The PDK used here is IHP SG13G2 with a modified .lib file: the timing, capacitance and power values were changed, while the .lef, .gds and wire RC files are unchanged. All results below are for the modified .lib, and differ from what the original PDK gives.

==> src/rtl/rtype_instr_encoder_if.sv <==
// rtl/rtype_instr_encoder_if.sv - request/response bundle for the R-type instruction encoder
interface rtype_instr_encoder_if #(
   parameter int INSTR_WIDTH  = 32,
   parameter int ALU_OP_WIDTH = 4,
   parameter int DEPTH        = 4,
   parameter int FW           = $clog2(DEPTH + 1)
);
   logic                    in_valid;
   logic                    in_ready;
   logic [ALU_OP_WIDTH-1:0] alu_op;
   logic [4:0]              rd;
   logic [4:0]              rs1;
   logic [4:0]              rs2;
   logic                    out_valid;
   logic                    out_ready;
   logic [INSTR_WIDTH-1:0]  instruction;
   logic                    illegal_err;
   logic [7:0]              err_count;
   logic [FW-1:0]           fill_level;

   modport master (
      output in_valid, alu_op, rd, rs1, rs2, out_ready,
      input  in_ready, out_valid, instruction, illegal_err, err_count, fill_level
   );

   modport slave (
      input  in_valid, alu_op, rd, rs1, rs2, out_ready,
      output in_ready, out_valid, instruction, illegal_err, err_count, fill_level
   );
endinterface

==> src/rtl/rtype_instr_encoder.sv <==
// rtl/rtype_instr_encoder.sv - alu_op + register indices to RV32I R-type word, FIFO buffered
module rtype_instr_encoder #(
   parameter int INSTR_WIDTH  = 32,
   parameter int ALU_OP_WIDTH = 4,
   parameter int DEPTH        = 4
) (
   input  logic                  clk,
   input  logic                  rst_n,
   rtype_instr_encoder_if.slave  bus
);
   localparam int PW = $clog2(DEPTH);
   localparam int FW = $clog2(DEPTH + 1);
   localparam logic [FW-1:0] DEPTH_L = FW'(DEPTH);
   localparam logic [6:0]    OPCODE  = 7'b0110011;

   logic [INSTR_WIDTH-1:0] r_mem [DEPTH];
   logic [PW-1:0]          r_wr_ptr;
   logic [PW-1:0]          r_rd_ptr;
   logic [FW-1:0]          r_fill;
   logic                   r_live;
   logic                   r_illegal;
   logic [7:0]             r_err_cnt;

   logic [2:0]             w_func3;
   logic [6:0]             w_func7;
   logic                   w_legal;
   logic [INSTR_WIDTH-1:0] w_word;
   logic                   w_in_ready;
   logic                   w_out_valid;
   logic                   w_accept;
   logic                   w_push;
   logic                   w_pop;

   // r_live keeps in_ready low until the first edge after reset release
   assign w_in_ready  = r_live && (r_fill < DEPTH_L);
   assign w_out_valid = (r_fill != '0);
   assign w_accept    = bus.in_valid && w_in_ready;
   assign w_push      = w_accept && w_legal;
   assign w_pop       = w_out_valid && bus.out_ready;

   // Map alu_op to func3/func7; codes outside 0..9 are flagged illegal
   always_comb begin
      w_func3 = 3'b000;
      w_func7 = 7'b0000000;
      w_legal = 1'b1;
      case (bus.alu_op)
         ALU_OP_WIDTH'(0): begin w_func3 = 3'b000; end
         ALU_OP_WIDTH'(1): begin w_func3 = 3'b000; w_func7 = 7'b0100000; end
         ALU_OP_WIDTH'(2): begin w_func3 = 3'b001; end
         ALU_OP_WIDTH'(3): begin w_func3 = 3'b010; end
         ALU_OP_WIDTH'(4): begin w_func3 = 3'b011; end
         ALU_OP_WIDTH'(5): begin w_func3 = 3'b100; end
         ALU_OP_WIDTH'(6): begin w_func3 = 3'b101; end
         ALU_OP_WIDTH'(7): begin w_func3 = 3'b101; w_func7 = 7'b0100000; end
         ALU_OP_WIDTH'(8): begin w_func3 = 3'b110; end
         ALU_OP_WIDTH'(9): begin w_func3 = 3'b111; end
         default:          begin w_legal = 1'b0; end
      endcase
   end

   assign w_word = {w_func7, bus.rs2, bus.rs1, w_func3, bus.rd, OPCODE};

   // FIFO storage: write the encoded word at the tail on a legal accept
   always_ff @(posedge clk) begin
      if (w_push) begin
         r_mem[r_wr_ptr] <= w_word;
      end
   end

   // Pointers, occupancy and the post-reset enable
   always_ff @(posedge clk or negedge rst_n) begin
      if (!rst_n) begin
         r_wr_ptr <= '0;
         r_rd_ptr <= '0;
         r_fill   <= '0;
         r_live   <= 1'b0;
      end else begin
         r_live <= 1'b1;
         if (w_push) begin
            r_wr_ptr <= r_wr_ptr + PW'(1);
         end
         if (w_pop) begin
            r_rd_ptr <= r_rd_ptr + PW'(1);
         end
         case ({w_push, w_pop})
            2'b10:   r_fill <= r_fill + FW'(1);
            2'b01:   r_fill <= r_fill - FW'(1);
            default: r_fill <= r_fill;
         endcase
      end
   end

   // Illegal-op pulse and saturating drop counter
   always_ff @(posedge clk or negedge rst_n) begin
      if (!rst_n) begin
         r_illegal <= 1'b0;
         r_err_cnt <= 8'd0;
      end else begin
         r_illegal <= w_accept && !w_legal;
         if (w_accept && !w_legal && (r_err_cnt != 8'hFF)) begin
            r_err_cnt <= r_err_cnt + 8'd1;
         end
      end
   end

   // Head word is forced to zero when empty so reset shows a clean output
   assign bus.instruction = w_out_valid ? r_mem[r_rd_ptr] : '0;
   assign bus.in_ready    = w_in_ready;
   assign bus.out_valid   = w_out_valid;
   assign bus.fill_level  = r_fill;
   assign bus.illegal_err = r_illegal;
   assign bus.err_count   = r_err_cnt;
endmodule

==> src/flat_wrapper.sv <==
// flat-port wrapper written by rule: the top's interface ports become plain ports
module rtype_instr_encoder_flat 
#(
   parameter int INSTR_WIDTH  = 32,
   parameter int ALU_OP_WIDTH = 4,
   parameter int DEPTH        = 4
)
  (clk, rst_n, bus_in_valid, bus_alu_op, bus_rd, bus_rs1, bus_rs2, bus_out_ready, bus_in_ready, bus_out_valid, bus_instruction, bus_illegal_err, bus_err_count, bus_fill_level);
  rtype_instr_encoder_if #(.DEPTH(DEPTH), .INSTR_WIDTH(INSTR_WIDTH), .ALU_OP_WIDTH(ALU_OP_WIDTH)) bus_i ();
  input  logic clk;
  input  logic rst_n;
  input wire logic [$bits(bus_i.in_valid)-1:0] bus_in_valid;
  input wire logic [$bits(bus_i.alu_op)-1:0] bus_alu_op;
  input wire logic [$bits(bus_i.rd)-1:0] bus_rd;
  input wire logic [$bits(bus_i.rs1)-1:0] bus_rs1;
  input wire logic [$bits(bus_i.rs2)-1:0] bus_rs2;
  input wire logic [$bits(bus_i.out_ready)-1:0] bus_out_ready;
  output wire logic [$bits(bus_i.in_ready)-1:0] bus_in_ready;
  output wire logic [$bits(bus_i.out_valid)-1:0] bus_out_valid;
  output wire logic [$bits(bus_i.instruction)-1:0] bus_instruction;
  output wire logic [$bits(bus_i.illegal_err)-1:0] bus_illegal_err;
  output wire logic [$bits(bus_i.err_count)-1:0] bus_err_count;
  output wire logic [$bits(bus_i.fill_level)-1:0] bus_fill_level;
  assign bus_i.in_valid = bus_in_valid;
  assign bus_i.alu_op = bus_alu_op;
  assign bus_i.rd = bus_rd;
  assign bus_i.rs1 = bus_rs1;
  assign bus_i.rs2 = bus_rs2;
  assign bus_i.out_ready = bus_out_ready;
  assign bus_in_ready = bus_i.in_ready;
  assign bus_out_valid = bus_i.out_valid;
  assign bus_instruction = bus_i.instruction;
  assign bus_illegal_err = bus_i.illegal_err;
  assign bus_err_count = bus_i.err_count;
  assign bus_fill_level = bus_i.fill_level;
  rtype_instr_encoder #(.INSTR_WIDTH(INSTR_WIDTH), .ALU_OP_WIDTH(ALU_OP_WIDTH), .DEPTH(DEPTH)) u_core (.clk(clk), .rst_n(rst_n), .bus(bus_i));
endmodule
==> config.mk <==
export PLATFORM = ihp-sg13g2
export DESIGN_NAME = rtype_instr_encoder_flat
export DESIGN_NICKNAME = d
export VERILOG_FILES = /design/src/rtl/rtype_instr_encoder_if.sv /design/src/rtl/rtype_instr_encoder.sv /design/src/flat_wrapper.sv
export SDC_FILE = /design/constraint.sdc
export NUM_CORES = 1
export LEC_CHECK = 0
export BUFFER_PORTS_ARGS = -buffer_cell sg13g2_buf_2
export CAP_MARGIN = 10
export CORE_MARGIN = 20
export CORE_UTILIZATION = 57
export CTS_CLUSTER_SIZE = 4
export DETAILED_ROUTE_END_ITERATION = 10
export GPL_TIMING_DRIVEN = 0
export HOLD_SLACK_MARGIN = 0.03
export LIB_FILES = /design/modified/sg13g2_stdcell_typ_1p20V_25C.lib
export PLACE_DENSITY = 0.79
export SLEW_MARGIN = 20
export SYNTH_ARGS = -nofsm -noshare
export SYNTH_HDL_FRONTEND = slang
export SYNTH_SLANG_ARGS = --single-unit
export TNS_END_PERCENT = 1
==> constraint.sdc <==
create_clock -name clk -period 1.6 [get_ports clk]
set_clock_uncertainty 0.15 [all_clocks]
set_input_delay 0.16 -clock clk [delete_from_list [all_inputs] [get_ports clk]]
set_output_delay 0.16 -clock clk [all_outputs]
set_load 0.02 [all_outputs]
==> ihp-sg13g2_excerpts/config.mk <==
# Some lines of ihp-sg13g2/config.mk
# The design's config.mk overrides what is set with ?=.
export DONT_USE_CELLS += \
sg13g2_lgcp_1 \
sg13g2_sighold \
sg13g2_slgcp_1 \
sg13g2_dfrbp_2
export MIN_ROUTING_LAYER    ?= Metal2
export MAX_ROUTING_LAYER    ?= Metal5
==> ihp-sg13g2_excerpts/tech.lef <==
# Some lines of ihp-sg13g2/lef/sg13g2_tech.lef
LAYER Metal1
  TYPE ROUTING ;
  DIRECTION HORIZONTAL ;
  PITCH 0.42 ;
  WIDTH 0.16 ;
END Metal1
LAYER Metal2
  TYPE ROUTING ;
  DIRECTION VERTICAL ;
  PITCH 0.48 ;
  WIDTH 0.20 ;
END Metal2
LAYER Metal3
  TYPE ROUTING ;
  DIRECTION HORIZONTAL ;
  PITCH 0.42 ;
  WIDTH 0.20 ;
END Metal3
LAYER Metal4
  TYPE ROUTING ;
  DIRECTION VERTICAL ;
  PITCH 0.48 ;
  WIDTH 0.20 ;
END Metal4
LAYER Metal5
  TYPE ROUTING ;
  DIRECTION HORIZONTAL ;
  PITCH 0.42 ;
  WIDTH 0.20 ;
END Metal5
# Some lines of ihp-sg13g2/lef/sg13g2_stdcell.lef
SITE CoreSite
  CLASS CORE ;
  SIZE 0.48 BY 3.78 ;
END CoreSite
==> ihp-sg13g2_excerpts/setRC.tcl <==
# Some lines of ihp-sg13g2/setRC.tcl
# kohm/um and pF/um, for estimates until the routed wires are extracted.
set_layer_rc -layer Metal2 -resistance 2.53519E-03 -capacitance 1.69121E-04
set_layer_rc -layer Metal3 -resistance 1.54329E-03 -capacitance 1.82832E-04
set_layer_rc -layer Metal4 -resistance 6.31424E-04 -capacitance 1.66454E-04
set_layer_rc -layer Metal5 -resistance 6.84051E-04 -capacitance 8.57431E-05
set_wire_rc -signal -resistance 2.07259E-03 -capacitance 1.73072E-04
set_wire_rc -clock -resistance 2.48603E-03 -capacitance 1.44812E-04
==> ihp-sg13g2_excerpts/modified/cells.lib <==
/* Modified .lib (not the original IHP SG13G2 values) */
/* An excerpt, not the whole library; the values are the modified ones that the flow read. Cells:
   for some kinds of gate, the type with the most total area after synthesis (run 1). It also covers
   part of the worst setup path after synthesis (run 1). Delay tables are given for some arcs of
   that path, cut to the rows and columns near its slews and loads. Of an arc's conditions, only
   those that set its delay on the path are kept. The other tables are samples, cut to their first
   index points. Other cells, attributes and tables are omitted. */
/* /design/modified/sg13g2_stdcell_typ_1p20V_25C.lib (modified) */
library (sg13g2_stdcell_typ_1p20V_25C) {
  delay_model : table_lookup;
  capacitive_load_unit (1,pf);
  leakage_power_unit : "1pW";
  time_unit : "1ns";
  voltage_unit : "1V";
  input_threshold_pct_fall : 50;
  input_threshold_pct_rise : 50;
  nom_voltage : 1.2;
  output_threshold_pct_fall : 50;
  output_threshold_pct_rise : 50;
  slew_lower_threshold_pct_fall : 20;
  slew_lower_threshold_pct_rise : 20;
  slew_upper_threshold_pct_fall : 80;
  slew_upper_threshold_pct_rise : 80;
  power_lut_template (POWER_7x7ds1) {
    variable_1 : input_transition_time;
    variable_2 : total_output_net_capacitance;
  }
  lu_table_template (TIMING_DELAY_7x7ds1) {
    variable_1 : input_net_transition;
    variable_2 : total_output_net_capacitance;
  }
  power_lut_template (passive_POWER_7x1ds1) {
    variable_1 : input_transition_time;
  }
  cell (sg13g2_a21oi_1) {
    area : 9.072;
    cell_leakage_power : 169.426;
    pin (Y) {
      direction : "output";
      function : "!((A1*A2)+B1)";
      max_capacitance : 0.3;
      timing () {
        related_pin : "A1";
        timing_sense : negative_unate;
        timing_type : combinational;
        cell_rise (TIMING_DELAY_7x7ds1) {
          index_1 ("0.0186, 0.0966, 0.174");
          index_2 ("0.001, 0.0234");
          values ( \
            "0.0670816, 0.255545", \
            "0.103886, 0.301962", \
            "0.124033, 0.340986" \
          );
        }
      }
    }
    pin (A1) {
      direction : "input";
      capacitance : 0.00277281;
    }
    pin (A2) {
      direction : "input";
      capacitance : 0.00280553;
    }
    pin (B1) {
      direction : "input";
      capacitance : 0.00264803;
    }
  }
  cell (sg13g2_and2_1) {
    area : 9.072;
    cell_leakage_power : 203.663;
    pin (X) {
      direction : "output";
      function : "(A*B)";
      max_capacitance : 0.3;
    }
    pin (A) {
      direction : "input";
      capacitance : 0.00259341;
    }
    pin (B) {
      direction : "input";
      capacitance : 0.00258684;
    }
  }
  cell (sg13g2_and4_1) {
    area : 14.5152;
    pin (X) {
      direction : "output";
      function : "(A*B*C*D)";
      max_capacitance : 0.3;
      timing () {
        related_pin : "B";
        timing_sense : positive_unate;
        timing_type : combinational;
        cell_rise (TIMING_DELAY_7x7ds1) {
          index_1 ("0.174, 0.3294");
          index_2 ("0.001, 0.0234");
          values ( \
            "0.185977, 0.273486", \
            "0.2236, 0.314148" \
          );
        }
      }
    }
    pin (A) {
      direction : "input";
      capacitance : 0.00241717;
    }
    pin (B) {
      direction : "input";
      capacitance : 0.00254571;
    }
    pin (C) {
      direction : "input";
      capacitance : 0.00254101;
    }
    pin (D) {
      direction : "input";
      capacitance : 0.00254913;
    }
  }
  cell (sg13g2_buf_8) {
    area : 23.5872;
    cell_leakage_power : 1101.38;
    pin (X) {
      direction : "output";
      function : "A";
      max_capacitance : 2.4;
      timing () {
        related_pin : "A";
        timing_sense : positive_unate;
        timing_type : combinational;
        cell_rise (TIMING_DELAY_7x7ds1) {
          index_1 ("0.0186, 0.0966");
          index_2 ("0.001, 0.1872, 0.312");
          values ( \
            "0.0536356, 0.123563, 0.165675", \
            "0.0899314, 0.160987, 0.202956" \
          );
        }
      }
      internal_power () {
        related_pin : "A";
        rise_power (POWER_7x7ds1) {
          index_1 ("0.0186, 0.0966");
          index_2 ("0.001, 0.1872, 0.312");
          values ( \
            "0.0465016, 0.0518199, 0.0520889", \
            "0.0455855, 0.0492656, 0.0505381" \
          );
        }
      }
    }
    pin (A) {
      direction : "input";
      capacitance : 0.0110499;
    }
  }
  cell (sg13g2_dfrbpq_1) {
    area : 48.9888;
    cell_leakage_power : 648.355;
    pin (Q) {
      direction : "output";
      function : "IQ";
      max_capacitance : 0.3;
      timing () {
        related_pin : "CLK";
        timing_sense : non_unate;
        timing_type : rising_edge;
        cell_fall (TIMING_DELAY_7x7ds1) {
          index_1 ("0.0186, 0.0966");
          index_2 ("0.0234, 0.039, 0.0648");
          values ( \
            "0.209118, 0.243731, 0.300859", \
            "0.246853, 0.281603, 0.338701" \
          );
        }
      }
    }
    pin (CLK) {
      direction : "input";
      capacitance : 0.00362828;
      internal_power () {
        rise_power (passive_POWER_7x1ds1) {
          index_1 ("0.0186, 0.0966, 0.174");
          values ( \
            "0.00972118, 0.00938124, 0.00940447" \
          );
        }
      }
    }
    pin (D) {
      direction : "input";
      capacitance : 0.0018597;
    }
    pin (RESET_B) {
      direction : "input";
      capacitance : 0.00666352;
    }
    ff (IQ,IQN) {
      clear : "RESET_B'";
      clocked_on : "CLK";
      next_state : "D";
    }
  }
  cell (sg13g2_inv_1) {
    area : 5.4432;
    cell_leakage_power : 75.6038;
    pin (Y) {
      direction : "output";
      function : "!(A)";
      max_capacitance : 0.3;
      timing () {
        related_pin : "A";
        timing_sense : negative_unate;
        timing_type : combinational;
        cell_rise (TIMING_DELAY_7x7ds1) {
          index_1 ("0.0186, 0.0966");
          index_2 ("0.001, 0.0234");
          values ( \
            "0.0226212, 0.0933866", \
            "0.0438167, 0.140117" \
          );
        }
      }
    }
    pin (A) {
      direction : "input";
      capacitance : 0.00321154;
    }
  }
  cell (sg13g2_mux2_1) {
    area : 18.144;
    cell_leakage_power : 312.851;
    pin (X) {
      direction : "output";
      function : "(!S*A0)+(S*A1)";
      max_capacitance : 0.3;
      timing () {
        related_pin : "S";
        timing_sense : negative_unate;
        timing_type : combinational;
        when : "(A0 * !A1)";
        cell_fall (TIMING_DELAY_7x7ds1) {
          index_1 ("0.0186, 0.0966");
          index_2 ("0.001, 0.0234");
          values ( \
            "0.176031, 0.259949", \
            "0.21843, 0.302256" \
          );
        }
      }
      internal_power () {
        related_pin : "S";
        rise_power (POWER_7x7ds1) {
          index_1 ("0.0186, 0.0966, 0.174");
          index_2 ("0.001, 0.0234");
          values ( \
            "0.0112552, 0.0117271", \
            "0.0111419, 0.0115899", \
            "0.0111032, 0.0114635" \
          );
        }
      }
    }
    pin (A0) {
      direction : "input";
      capacitance : 0.00322544;
    }
    pin (A1) {
      direction : "input";
      capacitance : 0.00334615;
    }
    pin (S) {
      direction : "input";
      capacitance : 0.00585836;
    }
  }
  cell (sg13g2_nand2b_1) {
    area : 9.072;
    cell_leakage_power : 186.496;
    pin (Y) {
      direction : "output";
      function : "!(!A_N*B)";
      max_capacitance : 0.3;
      timing () {
        related_pin : "A_N";
        timing_sense : positive_unate;
        timing_type : combinational;
        cell_rise (TIMING_DELAY_7x7ds1) {
          index_1 ("0.0186, 0.0966");
          index_2 ("0.001, 0.0234, 0.039");
          values ( \
            "0.0588616, 0.132846, 0.182025", \
            "0.0965484, 0.171178, 0.220568" \
          );
        }
      }
    }
    pin (A_N) {
      direction : "input";
      capacitance : 0.00221976;
    }
    pin (B) {
      direction : "input";
      capacitance : 0.00299512;
    }
  }
  cell (sg13g2_nor2_1) {
    area : 7.2576;
    cell_leakage_power : 67.168;
    pin (Y) {
      direction : "output";
      function : "!(A+B)";
      max_capacitance : 0.3;
    }
    pin (A) {
      direction : "input";
      capacitance : 0.00282783;
    }
    pin (B) {
      direction : "input";
      capacitance : 0.00271473;
    }
  }
  cell (sg13g2_nor2b_1) {
    area : 9.072;
    pin (Y) {
      direction : "output";
      function : "!(A+!B_N)";
      max_capacitance : 0.3;
      timing () {
        related_pin : "A";
        timing_sense : negative_unate;
        timing_type : combinational;
        cell_rise (TIMING_DELAY_7x7ds1) {
          index_1 ("0.0186, 0.0966, 0.174, 0.3294");
          index_2 ("0.001, 0.0234, 0.039, 0.0648");
          values ( \
            "0.0328495, 0.156322, 0.240178, 0.378145", \
            "0.0541763, 0.189125, 0.273088, 0.411579", \
            "0.0656732, 0.220226, 0.305513, 0.443614", \
            "0.0813543, 0.274341, 0.368312, 0.51112" \
          );
        }
      }
    }
    pin (A) {
      direction : "input";
      capacitance : 0.00271884;
    }
    pin (B_N) {
      direction : "input";
      capacitance : 0.00210731;
    }
  }
  cell (sg13g2_o21ai_1) {
    area : 9.072;
    cell_leakage_power : 139.304;
    pin (Y) {
      direction : "output";
      function : "!((A1+A2)*B1)";
      max_capacitance : 0.3;
      timing () {
        related_pin : "A1";
        timing_sense : negative_unate;
        timing_type : combinational;
        cell_rise (TIMING_DELAY_7x7ds1) {
          index_1 ("0.0186, 0.0966");
          index_2 ("0.001, 0.0234");
          values ( \
            "0.0955833, 0.319787", \
            "0.136348, 0.366126" \
          );
        }
      }
    }
    pin (A1) {
      direction : "input";
      capacitance : 0.00340527;
    }
    pin (A2) {
      direction : "input";
      capacitance : 0.00337401;
    }
    pin (B1) {
      direction : "input";
      capacitance : 0.00324173;
    }
  }
  cell (sg13g2_or2_1) {
    area : 9.072;
    cell_leakage_power : 181.534;
    pin (X) {
      direction : "output";
      function : "(A+B)";
      max_capacitance : 0.3;
      timing () {
        related_pin : "A";
        timing_sense : positive_unate;
        timing_type : combinational;
        cell_rise (TIMING_DELAY_7x7ds1) {
          index_1 ("0.0186, 0.0966");
          index_2 ("0.001, 0.0234, 0.039");
          values ( \
            "0.0535484, 0.116224, 0.157485", \
            "0.0888539, 0.152027, 0.193338" \
          );
        }
      }
    }
    pin (A) {
      direction : "input";
      capacitance : 0.0029625;
    }
    pin (B) {
      direction : "input";
      capacitance : 0.00275654;
    }
  }
  cell (sg13g2_tiehi) {
    area : 7.2576;
    cell_leakage_power : 75.4859;
    pin (L_HI) {
      direction : "output";
      function : "1";
    }
  }
  cell (sg13g2_xnor2_1) {
    area : 14.5152;
    cell_leakage_power : 227.877;
    pin (Y) {
      direction : "output";
      function : "!(A^B)";
      max_capacitance : 0.3;
      timing () {
        related_pin : "A";
        timing_sense : non_unate;
        timing_type : combinational;
        cell_rise (TIMING_DELAY_7x7ds1) {
          index_1 ("0.0186, 0.0966");
          index_2 ("0.001, 0.0234, 0.039");
          values ( \
            "0.0669072, 0.22929, 0.339907", \
            "0.100783, 0.268857, 0.379921" \
          );
        }
      }
    }
    pin (A) {
      direction : "input";
      capacitance : 0.00652128;
    }
    pin (B) {
      direction : "input";
      capacitance : 0.00590244;
    }
  }
}
Results with the modified .lib:
Yosys cells after proc, flatten, opt, wreduce, memory -nomap -nowiden
Memories as Yosys holds them, arrays and structs flattened.
Cells that the tools add are included.
- register bits after elaboration: 17
- bits in writable memories: 96
- logic and storage cells: 45
- output and inout bits: 46
- input bits: 23
- memories kept: 1
- add/subtract/negate cells: 5
- reductions and logical operators: 13
- equal/unequal tests: 12
- $lt $le $gt $ge: 1
- mux-type cells: 7
- memory list (memory ; depth ; bits a word ; rd ports ; clocked after Yosys merged registers in ; write ports ; line ; source):
    u_core.r_mem ; 4 ; 24 ; 1 ; 0 ; 1 ; rtype_instr_encoder.sv:16 ; logic [INSTR_WIDTH-1:0] r_mem [DEPTH];
- operators with widths (cell ; count):
    32-bit 2-to-1 mux ; 1
    3-bit case mux with 7 select lines ; 1
    4-bit by 3-bit equality test with 1-bit output (second input constant) ; 4
    10-bit OR reduction ; 1
    8-bit by 1-bit adder with 8-bit output (second input constant) ; 1
    4-bit by 2-bit equality test with 1-bit output (second input constant) ; 2
    4-bit equality test (second input constant) ; 2
    8-bit inequality test (second input constant) ; 1
    1-bit logical AND ; 6
    6-bit 2-to-1 mux ; 1
    3-bit case mux with 2 select lines ; 1
    2-bit by 1-bit adder with 2-bit output (second input constant) ; 2
    4-bit by 1-bit equality test with 1-bit output (second input constant) ; 1
    4-bit zero test ; 1
    2-bit OR reduction ; 2
    3-bit by 1-bit adder with 3-bit output (second input constant) ; 1
    3-bit less-than comparator (second input constant) ; 1
    1-bit 2-to-1 mux ; 3
    3-bit nonzero test ; 1
    3-bit by 1-bit subtractor with 3-bit output (second input constant) ; 1
    2-bit by 1-bit equality test with 1-bit output (second input constant) ; 1
    2-bit equality test (second input constant) ; 1
    2-bit nonzero test ; 1
    1-bit zero test ; 1

Logic depth before layout (Yosys ltp)
Gate-level depths: netlist (run 1).
- depth after elaboration: 6
- gate-level depth with buffers: 7
- mapped depth without buffers: 4

Worst setup path before layout (run 1)
Ideal clock, no wire load.
- path kind: reg2reg
- from: register u_core.r_fill[2], in the netlist u_core.bus.fill_level[2]
- to: memory u_core.r_mem[0][14] in the netlist's numbering
- period minus slack after synthesis: 1.335 ns
- stages on the path, launching flop included: 6
- data required time: 1.325 ns
- setup slack: 0.265 ns
- library setup time: 0.125 ns
- buffers on the path: 2
- arrival time: 1.060 ns
- cell sequence: dfrbpq_1 nor2b_1 and4_1 buf_8 buf_8 mux2_1
- cells in the longest elaborated chain, start to end: 6
- ends and longest elaborated chain (what ; line ; source):
    from (decl) ; rtype_instr_encoder.sv:19 ; logic [FW-1:0] r_fill;
    from (signal assigned) ; rtype_instr_encoder.sv:86 ; 2'b10: r_fill <= r_fill + FW'(1);
    from (signal assigned) ; rtype_instr_encoder.sv:87 ; 2'b01: r_fill <= r_fill - FW'(1);
    from (signal assigned) ; rtype_instr_encoder.sv:88 ; default: r_fill <= r_fill;
    3-bit less-than comparator ; rtype_instr_encoder.sv:35 ; assign w_in_ready = r_live && (r_fill < DEPTH_L);
    1-bit logical AND ; rtype_instr_encoder.sv:35 ;
    named net bus_in_ready ; flat_wrapper.sv:18 ; output wire logic [$bits(bus_i.in_ready)-1:0] bus_in_ready;
    1-bit logical AND ; rtype_instr_encoder.sv:37 ; assign w_accept = bus.in_valid && w_in_ready;
    1-bit logical AND ; rtype_instr_encoder.sv:38 ; assign w_push = w_accept && w_legal;
    1-bit 2-to-1 mux ; rtype_instr_encoder.sv:65 ; if (w_push) begin
    1-bit 2-to-1 mux (not written as such) ; rtype_instr_encoder.sv:66 ; r_mem[r_wr_ptr] <= w_word;
    to (decl) ; rtype_instr_encoder.sv:16 ;
The timed path passes the listed nets, and every way through them passes these cells.

Final worst setup path (run 1)
- from: register u_core.r_fill[0], in the netlist u_core.bus.fill_level[0]
- to: output port bus_instruction[14]
- cells in the longest elaborated chain, start to end: 2
- ends and longest elaborated chain (what ; line ; source):
    3-bit nonzero test ; rtype_instr_encoder.sv:36 ; assign w_out_valid = (r_fill != '0);
    32-bit 2-to-1 mux ; rtype_instr_encoder.sv:107 ; assign bus.instruction = w_out_valid ? r_mem[r_rd_ptr] : '0;
    to (decl) ; flat_wrapper.sv:20 ; output wire logic [$bits(bus_i.instruction)-1:0] bus_instruction;
No other way between the ends.

Cells and area after synthesis (run 1), for the excerpt's cell types
- cells by type (cell ; count ; total area (µm²)):
    dfrbpq_1 ; 93 ; 4556.0
    mux2_1 ; 68 ; 1233.8
    buf_8 ; 8 ; 188.7
    and2_1 ; 20 ; 181.4
    a21oi_1 ; 15 ; 136.1
    nor2_1 ; 16 ; 116.1
    nand2b_1 ; 10 ; 90.7
    o21ai_1 ; 10 ; 90.7
    xnor2_1 ; 6 ; 87.1
    and4_1 ; 4 ; 58.1
    nor2b_1 ; 6 ; 54.4
    inv_1 ; 8 ; 43.5
    or2_1 ; 2 ; 18.1
    tiehi ; 1 ; 7.3
    other types (16) ; 74 ; 1369.9
    total ; 341 ; 8231.9

Cell delays on the worst setup path before layout (run 1)
Ideal clock, no wire load.
- path kind: reg2reg
- clock arrival at the launching flip-flop: 0.0000 ns
- arcs (cell ; arc ; transitions ; input slew (ns) ; load (pF) ; arc delay (ns) ; output arrival (ns)):
    dfrbpq_1 ; CLK->Q ; rise->fall ; 0.0000 ; 0.0335 ; 0.2226 ; 0.2226
    nor2b_1 ; A->Y ; fall->rise ; 0.1088 ; 0.0303 ; 0.2314 ; 0.4540
    and4_1 ; B->X ; rise->rise ; 0.2475 ; 0.0112 ; 0.2444 ; 0.6984
    buf_8 ; A->X ; rise->rise ; 0.0760 ; 0.0454 ; 0.0972 ; 0.7956
    buf_8 ; A->X ; rise->rise ; 0.0366 ; 0.0416 ; 0.0773 ; 0.8729
    mux2_1 ; S->X ; rise->fall ; 0.0333 ; 0.0019 ; 0.1873 ; 1.0602
- arrival time: 1.0602 ns
- data required time: 1.3248 ns
- setup slack: 0.2645 ns

Results with the modified .lib:
==> metrics, run 1 <==
min-delay src=bus_alu_op[3]; number of maximum-capacitance violations=0; largest family of logic cells by synthesized area=multiplexers; Clock Tree Root=buf_4; static leakage power=425 nW; Worst slew margin=0.857; via-per-instance ratio=5.42; Final GP Congestion=0.521; post-detailed-placement half-perimeter wirelength=10.5 mm; Critical Path AT=1.29 ns; utilization of the core after routing=0.739; ANT cells=0; Via Count=2,923; sequential share of the synthesized area=0.553; area share of the largest cell type after synthesis=0.553; global-route wire length before repair=22.1 mm; Final Hold Violating Endpoints=0; switching power=2.48 mW; kind of capture point of the worst setup path=output port; average wire per cell in the routed design=25.9 um; number of ports placed on the die boundary=69; Die Footprint=25,700 um^2; Seq cells post-synth=93; largest net degree at the start of global routing=17; area overhead of the layout relative to synthesis=26.3%; number of standard cells after synthesis=341; number of distinct library cells after synthesis=30; fraction of the cycle the final worst path needs=0.999; max-slew violation count=0; dpl cells=502; worst reg-to-reg path cell count=6; overall die height=160 um; reg-to-reg critical path startpoint=u_core.bus.fill_level[2]$_DFFE_PN0P_; Worst Hold Path EP=u_core.r_mem[2][23]$_DFFE_PP_; clock period minus final worst setup slack=1.60 ns; grt ovf=0; worst setup slack before clock tree synthesis=-0.200 ns; number of nets in the final layout=561; number of well taps=0; overall routing resource usage=0.0767; total internal power=7.42 mW; Std-Cell Rows=31; portion of total power attributed to combinational logic=0.380; main area contributors after synthesis=dfrbpq_1, mux2_1, mux4_1; area of the core=14,100 um^2; XOR/XNOR share of the synthesized area=0.0106; Final ANT Viol Nets=0; run status=finished, violations left; worst r2r dst=u_core.r_mem[0][17]$_DFFE_PP_; simple-gate share of the synthesized area=0.0979; RSZ-0062 raised after global routing=yes; power density over cell area=952 nW/um^2; total of warnings raised by yosys=1; remaining design rule violation count=0; Critical Path Fanout Max=8; part of the power in registers=0.451; critical path class=flop to output port; number of non-filler instances in the completed layout=539; number of max-fanout violations in the final report=1; drt total wl=13.9 mm; most area-hungry cell type in the Yosys netlist=dfrbpq_1; number of endpoints failing setup at the final stage=0; switching portion of total power=0.250; Worst EP required=1.29 ns; number of cells on the worst hold path=4; clock network power share=0.169; most frequent cells in the layout=dfrbpq_1, tiehi, buf_2, mux2_1, buf_8; Die W=160 um; setup repair bufs after CTS=0; peak clock frequency supported by timing=626 MHz; Buffers on Ports=59; violated checks=fanout limit; clock buffer depth=2; number of global-route vias before repair=3,277; Worst-path clk slew=0.04 ns; most common cell after layout, fill and taps aside=dfrbpq_1; drt first-iter violations=109; initial core utilization=0.585; H-tree levels=4; number of buffers inserted during clock tree synthesis=17; syn avg cell area=24.1 um^2; Worst Hold Class=input port to flop; transition time at the pin with the least slew margin=0.358 ns; Setup WS post-layout=0.00234 ns; clock tree from TritonCTS=done; share of the synthesized area in compound gates (AO/OA/AOI/OAI)=0.0291; register-to-register path setup slack=0.06 ns; TritonRoute pass-1 iters=4; mux contribution to synthesized area=0.238; antenna violations before repair=0; clock latency reported for the late side of the worst-skew pair=0.36 ns; clock tree sinks=93; CP Launch Type=flop; largest voltage drop on the vdd net=10.7 mV; fraction of final layout cells sized beyond drive strength 1=0.208; Mapped Area=8230 um^2
-- routing by layer --
layer   vias up  wire [um]  GRT usage
Metal5        -          0          0
Metal1     1597          -          -
Metal3       10       6120      0.122
Metal4        0         67          0
Metal2     1316       7760      0.193
-- per-stage QoR --
step	instance area, um^2	total power, mW	setup TNS, ns	hold slack, ns
finish	10400	9.90	0	0.0395
global route	10400	10.3	-1.24	0.0596
detailed placement	9510	8.01	-9.54	0.158
CTS	10400	9.90	-0.00837	0.0380
global placement	9380	7.83	0	0.155
floorplan	8840	6.95	0	0.107
-- cell usage after synthesis --
cell type,instances
tiehi,1
tielo,1
or2_1,2
nor2_2,1
and2_1,20
nor4_1,1
buf_16,4
xnor2_1,6
buf_8,8
a21oi_1,15
nor3_1,4
and3_1,3
o21ai_1,10
a21o_1,1
nor2_1,16
mux2_1,68
nand3_1,4
nor2b_1,6
nand3b_1,3
nand4_1,4
nand2b_1,10
or3_1,1
mux4_1,19
nand2_1,6
buf_1,18
dfrbpq_1,93
nor3_2,1
and4_1,4
inv_1,8
buf_2,3
-- flip-flops by register name, summed over array words and instances, names as in the netlist --
name,count
u_core.r_mem,76
u_core.bus.err_count,8
u_core.bus.fill_level,3
u_core.r_rd_ptr,2
u_core.r_wr_ptr,2
u_core.bus.illegal_err,1
u_core.r_live,1
-- worst max-delay path: stages (launching register included) --
cell      delay [ns]
dfrbpq_1        0.19
buf_2           0.11
or3_1           0.14
buf_2           0.14
buf_4           0.14
and2_1          0.11
buf_2           0.10
-- final cells by class --
type                    count  area, um^2
fillers                   579        3670
flip-flops and latches     93        4560
repair buffers             95        1100
inverters                   8        43.5
plain buffers              32         559
tie cells                  86         624
multi-input cells         205        3090
clock buffers              20         419
-- worst max path at each step --
stage	start	endpoint	slack, ns
2_1_floorplan	u_core.bus.fill_level[2]$_DFFE_PN0P_	u_core.r_mem[0][14]$_DFFE_PP_	0.26
3_3_place_gp	u_core.r_rd_ptr[0]$_DFFE_PN0P_	bus_instruction[12]	0.12
3_5_place_dp	bus_alu_op[2]	u_core.r_mem[3][5]$_DFFE_PP_	-0.20
4_1_cts	u_core.bus.fill_level[0]$_DFFE_PN0P_	bus_instruction[30]	-0.005
5_1_grt	u_core.bus.fill_level[0]$_DFFE_PN0P_	bus_instruction[30]	-0.1
6_report	u_core.bus.fill_level[0]$_DFFE_PN0P_	bus_instruction[14]	0.002
-- power groups by stage --
| stage | Clock [mW] | Sequential (mW) | Combinational [mW] |
|---|---|---|---|
| 2_1_floorplan | 0 | 4.40 | 2.55 |
| 3_3_place_gp | 0 | 4.45 | 3.38 |
| 3_5_place_dp | 0 | 4.48 | 3.53 |
| 4_1_cts | 1.69 | 4.47 | 3.74 |
| 5_1_grt | 1.79 | 4.54 | 4.00 |
| 6_report | 1.67 | 4.47 | 3.76 |
-- kinds of logic after synthesis --
logic type             after synthesis
buffers and inverters               41
multiplexers                        87
XOR/XNOR                             6
flip-flops                          93
other                                2
AND/OR/NAND/NOR                     86
AO/OA/AOI/OAI                       26
-- repair_timing --
action	CTS	global route
gates resized for setup	28	4
hold buffers	19	0
endpoints found under the setup margin	61	70
endpoints found under the hold margin	69	0
pin swaps	1	2
(Power assumes the default switching activity.)
==> inputs of run 2 (changes only) <==
==> constraint.sdc (replaced) <==
create_clock -name clk -period 1.6 [get_ports clk]
set_clock_uncertainty 0.15 [all_clocks]
set_input_delay 0.48 -clock clk [delete_from_list [all_inputs] [get_ports clk]]
set_output_delay 0.48 -clock clk [all_outputs]
set_load 0.02 [all_outputs]
Results with the modified .lib:
==> run 2 against run 1 <==
The flow finishes with violations (fanout limit, setup timing). Fmax decreased by 14%. Register-to-register slack improved by 0.15 ns. Sequential share of layout area increased by 0.31 points. Via count decreased by 0.72%. Cell count decreased by 2.6%. Power increased by 3.5%. Worst setup slack got worse by 0.26 ns. Count of clock-buffer cells in the layout unchanged. Worst hold slack improved by 0.12 ns. Die area unchanged. Wire length increased by 0.67%. Critical endpoint unchanged.
==> metrics, run 2 (synthesis gave the netlist of run 1 again) <==
ANT cells=0; area overhead of the layout relative to synthesis=25.5%; Setup WS post-layout=-0.256 ns; Metal4 Usage GRT=0; global-route wire length before repair=21.8 mm; Die W=160 um; run status=finished, violations left; most frequent cells in the layout=dfrbpq_1, tiehi, mux2_1, buf_2, buf_8; most flop-heavy register=u_core.r_mem; Die Footprint=25,700 um^2; number of max-fanout violations in the final report=1; area of the core=14,100 um^2; setup tns final=-5.35 ns; largest net degree at the start of global routing=17; fraction of the cycle the final worst path needs=1.16; worst r2r dst=u_core.r_mem[1][5]$_DFFE_PP_; Clock Tree Root=buf_4; H-tree levels=4; number of buffers added to fix hold violations after cts=0; Std-Cell Rows=31; post-layout power=10.2 mW; overall die height=160 um; reg-to-reg critical path startpoint=u_core.r_wr_ptr[0]$_DFFE_PN0P_; most utilized layer in the global route result=Metal2; initial core utilization=0.585; utilization of the core after routing=0.735; Via Count=2,902; number of endpoints failing setup at the final stage=24; antenna violations before repair=0; Placement Cell Area=9510 um^2; remaining design rule violation count=0; clock tree from TritonCTS=done; register-to-register path setup slack=0.21 ns; post-detailed-placement half-perimeter wirelength=10.7 mm; launching element of the worst setup path=u_core.r_rd_ptr[0]$_DFFE_PN0P_; Worst EP required=0.97 ns; via-per-instance ratio=5.53; power density over cell area=991 nW/um^2; clock latency reported for the late side of the worst-skew pair=0.36 ns; number of buffers inserted during clock tree synthesis=17; fraction of final layout cells sized beyond drive strength 1=0.234; clock tree sinks=93; static leakage power=431 nW; clock period minus final worst setup slack=1.86 ns; Worst slew margin=0.851; CP Launch Type=flop; max-slew violation count=0; Final GP Congestion=0.540; drt first-iter violations=91; overall routing resource usage=0.0769; peak clock frequency supported by timing=539 MHz; Final ANT Viol Nets=0; Critical Path Fanout Max=8; critical path class=flop to output port; RSZ-0062 raised after global routing=yes; number of nets in the final layout=547; Metal3 global-route usage=0.122; violated checks=fanout limit, setup timing; TritonRoute pass-1 iters=4; Buffers on Ports=59; Critical Path AT=1.23 ns; drt total wl=14.0 mm; number of maximum-capacitance violations=0; number of global-route vias before repair=3,163; clock buffer depth=2; area of all placed cells without fillers=10,300 um^2; Worst Hold Class=input port to asynchronous set/reset pin; number of ports placed on the die boundary=69; number of well taps=0; GR Metal2 Demand/Resource=0.194; worst reg-to-reg path cell count=6; grt ovf=0; largest voltage drop on the vdd net=21.7 mV; most common cell after layout, fill and taps aside=dfrbpq_1; average wire per cell in the routed design=26.7 um; Final Hold Violating Endpoints=0; Largest register FFs=76; Worst-path clk slew=0.04 ns; kind of capture point of the worst setup path=output port; transition time at the pin with the least slew margin=0.373 ns
run 2: worst max path at each step:
stage / endpoint / slack, ns / cells after the start
2_1_floorplan: bus_instruction[17] / 0.01 / 4
3_3_place_gp: u_core.r_mem[0][17]$_DFFE_PP_ / -0.19 / 7
4_1_cts: bus_instruction[8] / -0.28 / 5
6_report: bus_instruction[14] / -0.26 / 5
3_5_place_dp: u_core.r_mem[0][5]$_DFFE_PP_ / -0.50 / 8
5_1_grt: bus_instruction[8] / -0.33 / 5
run 2: stage by stage:
stage | worst slack [ns] | cells | hold WS, ns
finish | -0.256 | 525 | 0.160
detailed placement | -0.496 | 502 | 0.156
floorplan | 0.0142 | 425 | 0.142
CTS | -0.278 | 524 | 0.151
global placement | -0.186 | 484 | 0.154
global route | -0.326 | 525 | 0.136
run 2: layout make-up:
cell class                 count  area, um^2
buffer                        32         591
clock buffer                  20         419
fill                         574        3730
inverter                       8        43.5
multi-input combinational    205        3100
sequential                    93        4560
tie                           86         624
timing repair buffer          81         996
run 2: layer usage:
layer | routed length [um] | part of all wire | vias to the layer above
Metal4 | 124 | 0.0088 | 0
Metal1 | - | - | 1576
Metal3 | 6130 | 0.44 | 18
Metal5 | 0 | 0 | -
Metal2 | 7790 | 0.55 | 1308
run 2: repair_timing:
item / in CTS / in global routing
gates cloned: 0 / 0
endpoints found under the setup margin: 77 / 70
resized for setup: 45 / 12
pin swaps: 11 / 10
setup buffers: 4 / 1
run 2: critical path, cell delays in order (launching register included):
cell,delay (ns)
dfrbpq_2,0.22
buf_8,0.10
buf_16,0.08
mux4_1,0.28
and2_1,0.09
buf_2,0.10
run 2: power breakdown:
part	internal (mW)	total, mW	switching (mW)
clock network	1.00	1.69	0.684
logic	2.65	4.07	1.42
registers	4.03	4.48	0.450
==> inputs of run 3 (changes only) <==
- BUFFER_PORTS_ARGS: -buffer_cell sg13g2_buf_2 -> not set
- CORE_UTILIZATION: 57 -> 62
- DONT_BUFFER_PORTS: not set -> 1
- PLACE_DENSITY: 0.79 -> 0.82
Results with the modified .lib:
==> run 3 against run 2 <==
The flow still finishes with violations (fanout limit, setup timing). Clock power is essentially flat. Wire length down 3.9%. Critical path depth shrank 1. Count of clock-buffer cells in the layout did not move. Register-to-register slack worse by 0.08 ns. Largest power group unchanged.
==> metrics, run 3 (synthesis gave the netlist of run 1 again) <==
run status=finished, violations left; sequential cell area=4560 um^2; most common cell after layout, fill and taps aside=dfrbpq_1; number of endpoints failing setup at the final stage=24; number of buffers inserted during clock tree synthesis=17; violated checks=fanout limit, setup timing; largest net degree at the start of global routing=18; overall routing resource usage=0.0792; initial core utilization=0.655; Die W=155 um; post-detailed-placement half-perimeter wirelength=9.82 mm; area of all placed cells without fillers=9740 um^2; number of well taps=0; via-per-instance ratio=5.87; Critical Path AT=1.17 ns; most flop-heavy register=u_core.r_mem; transition time at the pin with the least slew margin=0.406 ns; area overhead of the layout relative to synthesis=18.4%; Placement Cell Area=8960 um^2; TritonRoute pass-1 iters=4; Setup WS post-layout=-0.200 ns; drt total wl=13.5 mm; most frequent cells in the layout=dfrbpq_1, tiehi, mux2_1, buf_8; clock latency reported for the late side of the worst-skew pair=0.35 ns; number of max-fanout violations in the final report=1; filler instances=439; Worst slew margin=0.838; Final Hold Violating Endpoints=0; remaining design rule violation count=0; clock tree sinks=93; drt first-iter violations=146; number of nets in the final layout=484; worst reg-to-reg path cell count=6; peak clock frequency supported by timing=555 MHz; area of combinational cells with multiple inputs=3130 um^2; Final GP Congestion=0.519; worst setup slack before clock tree synthesis=-0.459 ns; register-to-register path setup slack=0.13 ns; CP Launch Type=flop; Std-Cell Rows=29; Critical Path Fanout Max=8; RSZ-0062 raised after global routing=yes; fraction of final layout cells sized beyond drive strength 1=0.184; kind of capture point of the worst setup path=output port; overall die height=155 um; ANT cells=0; number of ports placed on the die boundary=69; tightest hold margin=0.0704 ns; Worst-path clk slew=0.04 ns; Die Footprint=24,100 um^2; clock tree from TritonCTS=done; Worst EP required=0.97 ns; critical path class=flop to output port; average wire per cell in the routed design=29.2 um; largest voltage drop on the vdd net=13.2 mV; static leakage power=356 nW; H-tree levels=4; area of the core=12,600 um^2; power density over cell area=1010 nW/um^2; max-slew violation count=0; reg-to-reg critical path startpoint=u_core.bus.fill_level[2]$_DFFE_PN0P_; number of global-route vias before repair=2,943; Via Count=2,713; Worst Hold Class=input port to asynchronous set/reset pin; antenna violations before repair=0; number of buffers added to fix hold violations after cts=0; fraction of the cycle the final worst path needs=1.13; Largest register FFs=76; grt ovf=0; Buffers on Ports=0; global-route wire length before repair=20.8 mm; clock buffer depth=2; number of maximum-capacitance violations=0; clock period minus final worst setup slack=1.80 ns; launching element of the worst setup path=u_core.r_rd_ptr[0]$_DFFE_PN0P_; Clock Tree Root=buf_4; Final ANT Viol Nets=0; worst r2r dst=u_core.r_mem[2][1]$_DFFE_PP_
## run 3: cell count changes in the layout (fill, tap and decap cells not counted), sizes merged
cell and delta:
buf -63
## run 3: where the power goes
part	switching (mW)	internal (mW)
Sequential	0.503	4.04
Clock	0.663	1.00
Combinational	1.26	2.38
## run 3: area by class of cell
cell class | count | area share
inverters | 8 | 0.00447
plain buffers | 32 | 0.0659
clock buffers | 20 | 0.0430
multi-input cells | 205 | 0.321
tie cells | 86 | 0.0641
repair buffers | 18 | 0.0330
flip-flops and latches | 93 | 0.468
## run 3: stage by stage
stage / total power, mW / cells / setup TNS [ns] / utilization
2_1_floorplan: 6.95 / 425 / 0 / -
3_5_place_dp: 7.54 / 440 / -32.74 / 0.712
3_3_place_gp: 7.38 / 425 / -11.20 / 0.704
5_1_grt: 10.2 / 462 / -5.62 / 0.775
4_1_cts: 9.76 / 462 / -4.59 / 0.771
6_report: 9.83 / 462 / -4.00 / 0.775
## run 3: worst max-delay path, stage by stage, from the launching register on
cell and delay (ns):
dfrbpq_2 0.22, buf_8 0.10, buf_16 0.08, mux4_1 0.28
and2_2 0.12
## run 3: repair_timing
action / CTS / global route
gates resized for setup: 67 / 5
setup endpoints to repair: 82 / 26
setup buffers: 4 / 0
pin swaps: 8 / 7
## run 3: worst max-delay path by stage
stage                                     to  cells after the start
2_1_floorplan            bus_instruction[17]                      4
3_3_place_gp   u_core.r_mem[2][14]$_DFFE_PP_                      6
3_5_place_dp    u_core.r_mem[1][2]$_DFFE_PP_                      7
4_1_cts                   bus_instruction[8]                      4
5_1_grt                  bus_instruction[22]                      4
6_report                 bus_instruction[22]                      4
## run 3: per-layer routing
metal   up-vias  track usage  wire length (um)
Metal5        -            0                 0
Metal4        0            0               144
Metal3       32        0.129              6040
Metal2     1237        0.196              7300
Metal1     1444            -                 -
